`src/rtl/cfg_chain_loader.sv`:
```
// cfg_chain_loader: loads a NUM_BITS configuration image from a stream of
// WORD_W-bit words, serialising each word LSB first into a shadow register,
// and commits the shadow to cfg_q in one step when the image is complete.
// Optional feature macro: CFG_PARITY_EN (per-word parity check, cfg_err).
//
// Handshake: a word transfers on a rising edge where in_valid && in_ready.
// in_ready is high only in LOAD and never depends on in_valid. The producer
// keeps in_data (and in_parity) stable while in_valid is high until that
// transfer edge.
module cfg_chain_loader #(
  parameter int NUM_BITS = 32,
  parameter int WORD_W   = 8,
  localparam int CNT_W   = $clog2(NUM_BITS + 1),
  localparam int SUB_W   = (WORD_W > 1) ? $clog2(WORD_W) : 1
) (
  input  logic                clk,
  input  logic                rst_n,
  input  logic                start,
  input  logic                abort,
  input  logic                in_valid,
  output logic                in_ready,
  input  logic [WORD_W-1:0]   in_data,
`ifdef CFG_PARITY_EN
  input  logic                in_parity,
  output logic                cfg_err,
`endif
  output logic                busy,
  output logic                done,
  output logic [NUM_BITS-1:0] cfg_q,
  output logic                cfg_valid,
  output logic [1:0]          dbg_state_o,
  output logic [CNT_W-1:0]    dbg_cnt_o
);

  typedef enum logic [1:0] {
    S_IDLE  = 2'd0,
    S_LOAD  = 2'd1,
    S_SHIFT = 2'd2
  } state_t;

  state_t              state_q, state_d;
  logic [NUM_BITS-1:0] shadow_q, shadow_d;
  logic [WORD_W-1:0]   word_q, word_d;
  logic [CNT_W-1:0]    cnt_q, cnt_d;
  logic [SUB_W-1:0]    sub_q, sub_d;
  logic [NUM_BITS-1:0] cfg_d;
  logic                cfg_valid_q, cfg_valid_d;
  logic                done_q, done_d;
`ifdef CFG_PARITY_EN
  logic                word_err_q, word_err_d;
  logic                cfg_err_q, cfg_err_d;
`endif

  // State and datapath registers; reset overrides every other input.
  always_ff @(posedge clk) begin
    if (!rst_n) begin
      state_q     <= S_IDLE;
      shadow_q    <= '0;
      word_q      <= '0;
      cnt_q       <= '0;
      sub_q       <= '0;
      cfg_q       <= '0;
      cfg_valid_q <= 1'b0;
      done_q      <= 1'b0;
`ifdef CFG_PARITY_EN
      word_err_q  <= 1'b0;
      cfg_err_q   <= 1'b0;
`endif
    end else begin
      state_q     <= state_d;
      shadow_q    <= shadow_d;
      word_q      <= word_d;
      cnt_q       <= cnt_d;
      sub_q       <= sub_d;
      cfg_q       <= cfg_d;
      cfg_valid_q <= cfg_valid_d;
      done_q      <= done_d;
`ifdef CFG_PARITY_EN
      word_err_q  <= word_err_d;
      cfg_err_q   <= cfg_err_d;
`endif
    end
  end

  // Next-state logic: IDLE waits for start, LOAD accepts one word, SHIFT
  // moves it bit by bit into the shadow and commits on the last bit.
  always_comb begin
    state_d     = state_q;
    shadow_d    = shadow_q;
    word_d      = word_q;
    cnt_d       = cnt_q;
    sub_d       = sub_q;
    cfg_d       = cfg_q;
    cfg_valid_d = cfg_valid_q;
    done_d      = 1'b0;
`ifdef CFG_PARITY_EN
    word_err_d  = word_err_q;
    cfg_err_d   = cfg_err_q;
`endif
    case (state_q)
      S_IDLE: begin
        if (start && !abort) begin
          state_d  = S_LOAD;
          shadow_d = '0;
          cnt_d    = '0;
          sub_d    = '0;
`ifdef CFG_PARITY_EN
          word_err_d = 1'b0;
          cfg_err_d  = 1'b0;
`endif
        end
      end
      S_LOAD: begin
        if (abort) begin
          state_d  = S_IDLE;
          shadow_d = '0;
        end else if (in_valid) begin
          word_d  = in_data;
          sub_d   = '0;
          state_d = S_SHIFT;
`ifdef CFG_PARITY_EN
          if (^{in_data, in_parity}) word_err_d = 1'b1;
`endif
        end
      end
      S_SHIFT: begin
        if (abort) begin
          state_d  = S_IDLE;
          shadow_d = '0;
        end else begin
          shadow_d = {word_q[0], shadow_q[NUM_BITS-1:1]};
          word_d   = word_q >> 1;
          cnt_d    = cnt_q + CNT_W'(1);
          sub_d    = sub_q + SUB_W'(1);
          if (cnt_q == CNT_W'(NUM_BITS - 1)) begin
            // Last bit: the whole image is in shadow_d, publish it atomically.
            state_d = S_IDLE;
`ifdef CFG_PARITY_EN
            if (word_err_q) begin
              cfg_err_d = 1'b1;
            end else begin
              cfg_d       = shadow_d;
              cfg_valid_d = 1'b1;
              done_d      = 1'b1;
            end
`else
            cfg_d       = shadow_d;
            cfg_valid_d = 1'b1;
            done_d      = 1'b1;
`endif
          end else if (sub_q == SUB_W'(WORD_W - 1)) begin
            state_d = S_LOAD;
          end
        end
      end
      default: state_d = S_IDLE;
    endcase
  end

  assign in_ready    = (state_q == S_LOAD);
  assign busy        = (state_q != S_IDLE);
  assign done        = done_q;
  assign cfg_valid   = cfg_valid_q;
  assign dbg_state_o = state_q;
  assign dbg_cnt_o   = cnt_q;
`ifdef CFG_PARITY_EN
  assign cfg_err     = cfg_err_q;
`endif

endmodule
```
`config.mk`:
```
export PLATFORM = asap7
export DESIGN_NAME = cfg_chain_loader
export DESIGN_NICKNAME = d
export VERILOG_FILES = /design/src/rtl/cfg_chain_loader.sv
export SDC_FILE = /design/constraint.sdc
export NUM_CORES = 1
export LEC_CHECK = 0
export BUFFER_PORTS_ARGS = -buffer_cell BUFx2_ASAP7_75t_R
export CAP_MARGIN = 20
export CORE_ASPECT_RATIO = 0.9
export CORE_MARGIN = 1.2
export CORE_UTILIZATION = 40
export CORNER = TC
export DETAILED_ROUTE_END_ITERATION = 8
export PLACE_DENSITY = 0.62
export SLEW_MARGIN = 20
export SYNTH_ARGS = -nofsm -noshare
export SYNTH_HDL_FRONTEND = slang
export SYNTH_SLANG_ARGS = --single-unit
```
`constraint.sdc`:
```
# times in ps, capacitances in fF
create_clock -name clk -period 750 [get_ports clk]
set_clock_uncertainty 5 [all_clocks]
set_input_delay 150 -clock clk [delete_from_list [all_inputs] [get_ports clk]]
set_output_delay 150 -clock clk [all_outputs]
set_load 0.5 [all_outputs]
```
==> run_results.csv, run 1 <==
group,metric,value,unit
synthesis,syn-cell-area,56.25,um2
cts,htreeDepth,3,
power_and_ir_drop,power.net_switching,0.00005367,W
final_layout,fillers,752,
sta,rsz0062_at_grt,"false",
route,wire_per_inst,1.807,um
cts,cts_hold_buf,0,
cts,cts_root_buffer,"BUFx4",
sta,fmax,2118,MHz
worst_setup_path,endpoint_kind,"output pin",
route,ant_nets,0,
route,viasPerCell,6.675,
worst_setup_path,crit_required,595,ps
synthesis,synth_area_leader_cell,"DFFHQNx1",
sta,tightestPinTransition,165.8,ps
synthesis,synth.avg_cell_area,0.1239,um2
grt,grt_pass1_wl,1670,um
synthesis,synthDistinctLibCells,26,
route,drc_errors,0,
power_and_ir_drop,sw_frac_of_total,23.97,%
cts,clk_path_buf_depth,2,
worst_setup_path,slowest_delay,107,ps
floorplanning,core_area,137.5,um2
power_and_ir_drop,seqPwrFrac,59.6,%
sta,period_share,62.94,%
place,gp_congestion,0.5178,
synthesis,yosysMostFrequentCell,"INVx1",
sta,fin_tns_setup,0,ps
cts,postCtsSetupBuffers,0,
power_and_ir_drop,p_leak,65.08,nW
worst_setup_path,path_cells,"INVx1 -> BUFx6f -> BUFx6f -> BUFx2",
sta,whs,63.20,ps
route,wirelength,1041,um
place,place_worst_setup_slack,286.4,ps
synthesis,synthTopCellsByArea,"DFFHQNx1 (44%), OA211x2 (15%), OA21x2 (7.1%)",
worst_setup_path,crit_type,"register to output pin",
floorplanning,fp.dieW,14.90,um
sta,hold_viol,0,
route,vias,3845,
power_and_ir_drop,intPower,0.0001701,W
sta,period_minus_slack,472.1,ps
route,first_iter_violations,129,
cts,cts_tree,"done",
synthesis,yosys_warnings,1,
cts,post_cts_resized,0,
floorplanning,die_h,13.65,um
synthesis,synth_nets,467,
worst_setup_path,start_kind,"register",
final_layout,drive_above_1_share,46.76,%
sta,max-slew-margin-rel,48.17,%
grt,grt_pass1_vias,3607,
final_layout,nets,502,
worst_setup_path,cp_num_buf_inv,4,
place,place_hpwl,664,um
cts,insertion_delay,65,ps
synthesis,synthArstFlopShare,0,%
synthesis,synth.ff_latch_count,84,
synthesis,synth.top_cell.area_share,43.55,%
final_layout,syn2layout_area_growth,9.823,%
synthesis,synth_cells,454,
job,maxCapViolations,0,
synthesis,synth_ff_type,"DFFHQNx1",
worst_setup_path,slowest_stage,"DFFHQNx1",
route,drtPass1Iterations,4,
grt,global_route.overflow_total,0,
power_and_ir_drop,combPwrFrac,5.5,%
final_layout,n_antenna_cell,0,
floorplanning,initial_core_util,40.91,%
floorplanning,ios,57,
sta,setup_viol,0,
min_path,hold_class,"register to register",
worst_setup_path,cp.arrival,317,ps
power_and_ir_drop,p_clk_share,34.9,%
sta,drv_slew,0,
worst_setup_path,path_max_fanout,19,
final_layout,seqCellArea,24.49,um2
power_and_ir_drop,vdd_drop_max,1.095,mV
cts,cts_sinks,84,
worst_setup_path,crit_top_cell,"BUFx6f",
cts,cts_inserted_buffers,9,
grt,track_usage,6.305,%
place,numPortBuffers,56,
worst_setup_path,path_delay_family,"buffers and inverters",
run_status,outcome,"finished, final reports clean",
floorplanning,die_area,203.4,um2
synthesis,yosysSeqAreaShare,43.55,%
floorplanning,row_count,41,
power_and_ir_drop,power.density,3624,nW/um2
cts,clkTransAtPathRegs,24,ps
grt,grt_start_max_net_pins,51,
final_layout,multi_input_area,24.86,um2
synthesis,synth_common_cells,"INVx1 (87), DFFHQNx1 (84), OA211x2 (72), OR3x1 (45), OA21x2 (39)",
sta,fin_ws,277.9,ps
==> worst paths after layout <==
kind	slack [ps]	depth (start not counted)	end	startpoint
setup reg to reg	385	4	cfg_q[6]	dbg_state_o[0]
hold / removal	63	2	cfg_valid	cfg_valid
hold reg to reg	63	2	cfg_valid	cfg_valid
setup / recovery	278	4	dbg_state_o[0]	dbg_state_o[0]
==> worst min-delay path, cell delays in order (launching register included) <==
cell,delay (ps)
DFFHQNx1,50
INVx1,10
OA21x2,23
==> cells in the final DEF (no fill, tap or decap), drive strengths merged <==
master and count:
INV 90, OA211 72, AO33 1, OR2 2, DFFHQN 84, OR5 2, OR3 45, AND2 36
OA21 39, AO32 2, NAND2 4, AND3 17, AND4 7, OAI22 1, BUF 74, OR4 3
NOR3 1, AO22 1, AO21 10, OAI21 2, XNOR2 1
==> sequential cells by signal, summed over array words and instances, names as in the netlist <==
register	flops
word_q	8
done	1
shadow_q	31
cfg_q	32
sub_q	3
dbg_state_o	2
cfg_valid	1
dbg_cnt_o	6
==> final cells by class <==
cell class | instances | area share [%]
clock inverter | 3 | 0.4012
timing repair buffer | 61 | 7.505
clock buffer | 13 | 2.171
multi-input combinational | 246 | 40.24
tap | 82 | 3.871
inverter | 87 | 6.160
sequential | 84 | 39.65
==> metrics by stage <==
step | instance area, um2 | std cells | util (%) | power [W]
after global routing | 61.78 | 576 | 44.93 | 0.0002300
after floorplan | 56.25 | 454 | - | 0.0001493
after CTS | 61.48 | 574 | 44.72 | 0.0002249
final | 61.78 | 576 | 44.93 | 0.0002239
after global placement | 59.89 | 558 | 43.56 | 0.0001508
after detailed placement | 59.89 | 558 | 43.56 | 0.0001508
==> cells by family after synthesis <==
family / share of synthesized area [%]
XOR/XNOR: 0.2851
flip-flops: 43.55
AND/OR/NAND/NOR: 18.77
AO/OA/AOI/OAI: 25.14
buffers and inverters: 12.26
==> power by group through the flow <==
stage	Sequential, W	Clock (W)	Combinational, W
finish	0.000133	0.0000782	0.0000122
detailed placement	0.000139	0	0.0000116
floorplan	0.000139	0	0.0000107
global placement	0.000139	0	0.0000116
global route	0.000133	0.0000836	0.0000129
CTS	0.000133	0.0000798	0.0000117
==> routing by layer <==
metal	GRT usage [%]	routed length, um
M2	14.44	474
M3	11.52	455
M4	3.328	84
M5	1.624	26
M6	0	0
M7	0	0
Note: power is estimated with default switching activity, not from simulation.
==> inputs of run 2 (changes only) <==
--- a/config.mk
+++ b/config.mk
@@ -12,7 +12,7 @@
 export CORE_UTILIZATION = 40
 export CORNER = TC
 export DETAILED_ROUTE_END_ITERATION = 8
-export PLACE_DENSITY = 0.62
+export PLACE_DENSITY = 0.65
 export SLEW_MARGIN = 20
 export SYNTH_ARGS = -nofsm -noshare
 export SYNTH_HDL_FRONTEND = slang
==> constraint.sdc (replaced) <==
# times in ps, capacitances in fF
create_clock -name clk -period 395 [get_ports clk]
set_clock_uncertainty 5 [all_clocks]
set_input_delay 79 -clock clk [delete_from_list [all_inputs] [get_ports clk]]
set_output_delay 79 -clock clk [all_outputs]
set_load 0.5 [all_outputs]
==> run 2 against run 1 <==
  * Clock power rose by 99%
  * Non-clock buffer count rose by 3
  * Worst hold slack got worse by 19 ps
  * Critical path depth shrank 1
  * Largest cell class unchanged
==> run_results.csv, run 2 (synthesis results as in run 1) <==
group,metric,value,unit
run_status,outcome,"finished, final reports clean",
worst_setup_path,crit_required,311,ps
worst_setup_path,r2r_slack,64,ps
cts,clk_path_buf_depth,2,
cts,post_cts_resized,0,
sta,max-slew-margin-rel,47.78,%
floorplanning,die_area,203.4,um2
grt,grt_start_max_net_pins,40,
place,postPlaceCellArea,60.33,um2
job,maxCapViolations,0,
min_path,holdPathEnd,"word_q[7]",
route,first_iter_violations,114,
floorplanning,row_count,41,
route,m2_length,459,um
sta,fin_tns_setup,0,ps
route,wirelength,1030,um
cts,insertion_delay,65,ps
sta,rsz0062_at_grt,"false",
grt,global_route.overflow_total,0,
place,gp_congestion,0.5175,
final_layout,syn2layout_area_growth,10.26,%
cts,htreeDepth,3,
floorplanning,core_area,137.5,um2
grt,track_usage,6.258,%
final_layout,layout_common_cells,"INVx1 (87), DFFHQNx1 (84), OA211x2 (72)",
final_layout,final_common_cell,"INVx1",
sta,setup_viol,0,
floorplanning,ios,57,
sta,fmax,2950,MHz
grt,grt_pass1_vias,3488,
final_layout,nets,505,
final_layout,multi_input_area,24.86,um2
cts,cts_inserted_buffers,9,
cts,cts_hold_buf,0,
power_and_ir_drop,vdd_drop_max,2.124,mV
worst_setup_path,reg2reg_from,"dbg_state_o[1]",
place,place_hpwl,673.7,um
final_layout,top_register,"cfg_q",
route,viasPerCell,6.950,
sta,tightestPinTransition,167.1,ps
place,numPortBuffers,56,
sta,period_minus_slack,339.0,ps
final_layout,drive_above_1_share,47.08,%
worst_setup_path,path_max_fanout,11,
worst_setup_path,ff2ff_path_depth,4,
worst_setup_path,crit_type,"register to output pin",
final_layout,final_cell_count_no_fill,579,
cts,postCtsSetupBuffers,0,
route,wl_m3,448,um
route,ant_nets,0,
final_layout,largest_reg_flops,32,
final_layout,reg_top3,"cfg_q: 32 flops, shadow_q: 31 flops, word_q: 8 flops",
cts,cts_root_buffer,"BUFx4",
floorplanning,fp.dieW,14.90,um
grt,grt_pass1_wl,1670,um
power_and_ir_drop,power.density,6969,nW/um2
worst_setup_path,r2r-end,"shadow_q[9]",
final_layout,stdcell_area,62.02,um2
floorplanning,die_h,13.65,um
final_layout,seqCellArea,24.49,um2
final_layout,post-route-util,45.11,%
floorplanning,initial_core_util,40.91,%
worst_setup_path,start_kind,"register",
sta,hold_viol,0,
route,vias,4024,
final_layout,fillers,703,
cts,clkTransAtPathRegs,25,ps
sta,drv_slew,0,
power_and_ir_drop,p_leak,65.47,nW
route,m4WireLength,97,um
worst_setup_path,endpoint_kind,"output pin",
place,numPlacedInstances,563,
sta,period_share,85.82,%
sta,whs,44.13,ps
cts,cts_tree,"done",
min_path,hold_path_depth,3,
route,drtPass1Iterations,4,
cts,cts_sinks,84,
route,wire_per_inst,1.779,um
worst_setup_path,cp.arrival,255,ps
min_path,hold_path.startpoint,"in_data[7]",
route,drc_errors,0,
worst_setup_path,critPathLaunch,"dbg_state_o[1]",
final_layout,n_antenna_cell,0,
min_path,hold_class,"primary input to register",
[run 2: cell types whose count changed in the layout (fill, tap and decap cells not counted)]
cell / delta
BUFx3: +5
INVx5: -1
BUFx6f: -2
BUFx10: +1
INVx3: +1
BUFx2: -1
[run 2: layout make-up]
class                           instances  area share [%]
Tap cell                               82           3.855
Inverter                               87           6.135
Sequential cell                        84           39.49
Timing Repair Buffer                   64           7.710
Multi-Input combinational cell        246           40.08
Clock buffer                           13           2.374
Clock inverter                          3          0.3526
[run 2: where the power goes]
part           internal (W)  switching (W)
combinational    0.00000843      0.0000155
sequential         0.000252    0.000000522
clock             0.0000701      0.0000859
[run 2: metrics by stage]
step / setup slack, ps / power (W)
5_1_grt: 44.11 / 0.0004435
2_1_floorplan: 109.5 / 0.0002833
4_1_cts: 56.98 / 0.0004354
3_5_place_dp: 69.18 / 0.0002872
3_3_place_gp: 70.61 / 0.0002870
6_report: 56.00 / 0.0004323
[run 2: per-layer routing]
metal  up-vias  track usage, %  share of wire, %
M4          39           3.194               9.4
M6           0               0                 0
M7           -               0                 0
M5           0           1.562               2.4
M2        2155           14.53                45
M3         215           11.37                43
M1        1615               -                 -
[run 2: critical path: stages (launching register included)]
cell	delay [ps]
DFFHQNx1	82
INVx1	42
BUFx3	39
BUFx2	25
[run 2: worst max-delay path by stage]
stage                endpoint  slack (ps)  depth (start not counted)
4_1_cts        dbg_state_o[1]          57                          3
3_3_place_gp      shadow_q[9]          71                          5
3_5_place_dp     shadow_q[18]          69                          5
5_1_grt        dbg_state_o[1]          44                          3
2_1_floorplan        cfg_q[0]         110                          5
6_report       dbg_state_o[1]          56                          3
==> inputs of run 3 (changes only) <==
--- a/config.mk
+++ b/config.mk
@@ -13,6 +13,7 @@
 export CORNER = TC
 export DETAILED_ROUTE_END_ITERATION = 8
 export PLACE_DENSITY = 0.65
+export RECOVER_POWER = 100
 export SLEW_MARGIN = 20
 export SYNTH_ARGS = -nofsm -noshare
 export SYNTH_HDL_FRONTEND = slang
==> run 3 against run 2 <==
  * Clock-buffer cell count did not move
  * Die area stayed put
  * Non-clock buffer count stayed put
  * Register-to-register slack lost 27 ps
  * Final area is 0.14% lower
  * Sequential share of layout area is 0.056 points higher
  * Sequential power about the same
  * Clock power is essentially flat
  * Core utilization shrank 0.064 points
  * Worst setup slack lost 19 ps
  * Routed wire length unchanged
  * Largest power group unchanged
==> run_results.csv, run 3 (synthesis results as in run 1) <==
group,metric,value,unit
floorplanning,die_h,13.65,um
final_layout,final_cell_count_no_fill,579,
cts,post_cts_resized,0,
sta,max-slew-margin-rel,28.01,%
route,first_iter_violations,121,
final_layout,reg_top3,"cfg_q: 32 flops, shadow_q: 31 flops, word_q: 8 flops",
route,vias,4028,
final_layout,layout_common_cells,"INVx1 (87), DFFHQNx1 (84), OA211x2 (72)",
sta,period_share,90.67,%
final_layout,top_register,"cfg_q",
cts,cts_root_buffer,"BUFx4",
worst_setup_path,cp.arrival,413,ps
grt,gr-usage-m4,3.194,%
grt,use_m3,11.37,%
place,place_hpwl,673.7,um
route,ant_nets,0,
grt,track_usage,6.258,%
cts,insertion_delay,65,ps
final_layout,post-route-util,45.05,%
final_layout,n_antenna_cell,0,
worst_setup_path,r2r_slack,37,ps
worst_setup_path,start_kind,"register",
cts,cts_hold_buf,0,
sta,fin_tns_setup,0,ps
floorplanning,initial_core_util,40.91,%
worst_setup_path,r2r-end,"cfg_q[7]",
power_and_ir_drop,power.density,6973,nW/um2
place,gp_congestion,0.5175,
floorplanning,ios,57,
worst_setup_path,crit_required,450,ps
worst_setup_path,reg2reg_from,"dbg_cnt_o[2]",
sta,period_minus_slack,358.1,ps
route,viasPerCell,6.957,
route,drc_errors,0,
cts,postCtsSetupBuffers,0,
grt,grt_pass1_vias,3488,
sta,hold_viol,0,
cts,htreeDepth,3,
floorplanning,die_area,203.4,um2
min_path,hold_path_depth,3,
worst_setup_path,ff2ff_path_depth,4,
cts,clk_path_buf_depth,2,
min_path,holdPathEnd,"word_q[7]",
final_layout,syn2layout_area_growth,10.11,%
worst_setup_path,path_max_fanout,34,
run_status,outcome,"finished, final reports clean",
grt,grtUsagem2,14.53,%
worst_setup_path,crit_type,"register to register",
job,maxCapViolations,0,
final_layout,drive_above_1_share,46.88,%
sta,rsz0062_at_grt,"false",
worst_setup_path,endpoint_kind,"register",
sta,setup_viol,0,
place,numPortBuffers,56,
final_layout,nets,505,
min_path,hold_path.startpoint,"in_data[7]",
place,postPlaceCellArea,60.33,um2
final_layout,largest_reg_flops,32,
sta,drv_slew,0,
route,drtPass1Iterations,4,
grt,grt_pass1_wl,1670,um
grt,global_route.overflow_total,0,
sta,tightestPinTransition,230.4,ps
power_and_ir_drop,p_leak,65.12,nW
sta,fmax,2792,MHz
final_layout,final_common_cell,"INVx1",
route,wirelength,1030,um
floorplanning,fp.dieW,14.90,um
place,numPlacedInstances,563,
cts,cts_tree,"done",
cts,clkTransAtPathRegs,25,ps
final_layout,stdcell_area,61.94,um2
floorplanning,row_count,41,
grt,busiest_layer,"M2",
route,wire_per_inst,1.779,um
min_path,hold_class,"primary input to register",
final_layout,fillers,703,
floorplanning,core_area,137.5,um2
power_and_ir_drop,vdd_drop_max,2.143,mV
grt,grt_start_max_net_pins,40,
cts,cts_sinks,84,
cts,cts_inserted_buffers,9,
## run 3: cell types whose count changed in the layout (fill, tap and decap cells not counted)
| cell | delta |
|---|---|
| BUFx3 | -5 |
| OR5x2 | -1 |
| OR5x1 | +1 |
| BUFx2 | +5 |
## run 3: final cells by class
cell class              count  area, um2  area share [%]
flip-flops and latches     84      24.49           39.55
well taps                  82      2.391           3.861
clock buffers              13      1.473           2.378
clock inverters             3     0.2187          0.3531
inverters                  87      3.805           6.144
repair buffers             64      4.709           7.604
multi-input cells         246      24.84           40.11
## run 3: critical path, cell delays in order (launching register included)
cell	delay [ps]
DFFHQNx1	67
OR4x1	55
OR5x1	134
OR3x1	50
OA211x2	37
## run 3: power breakdown
part | total, W | switching, W | internal [W]
registers | 0.000252 | 0.000000512 | 0.000252
clock network | 0.000156 | 0.0000857 | 0.0000701
logic | 0.0000237 | 0.0000155 | 0.00000824
total | 0.000432 | 0.000102 | 0.000330
## run 3: routing by layer
| metal | wire length [um] | part of all wire (%) | up-vias |
|---|---|---|---|
| M6 | 0 | 0 | 0 |
| M1 | - | - | 1615 |
| M7 | 0 | 0 | - |
| M3 | 448 | 43 | 210 |
| M5 | 24 | 2.3 | 0 |
| M2 | 458 | 44 | 2166 |
| M4 | 98 | 9.5 | 37 |
## run 3: metrics by stage
stage	power, W	hold slack, ps	setup slack, ps
CTS	0.0004354	41.45	56.98
global placement	0.0002870	62.85	70.61
floorplan	0.0002833	61.75	109.5
global route	0.0004433	39.39	28.01
detailed placement	0.0002872	65.09	69.18
finish	0.0004319	44.07	36.85
## run 3: worst max-delay path by stage
stage / from / to / slack [ps] / depth (start not counted)
3_3_place_gp: abort / shadow_q[9] / 71 / 5
4_1_cts: dbg_state_o[1] / dbg_state_o[1] / 57 / 3
2_1_floorplan: dbg_cnt_o[2] / cfg_q[0] / 110 / 5
6_report: dbg_cnt_o[2] / cfg_q[7] / 37 / 4
5_1_grt: dbg_cnt_o[2] / cfg_q[10] / 28 / 4
3_5_place_dp: abort / shadow_q[18] / 69 / 5
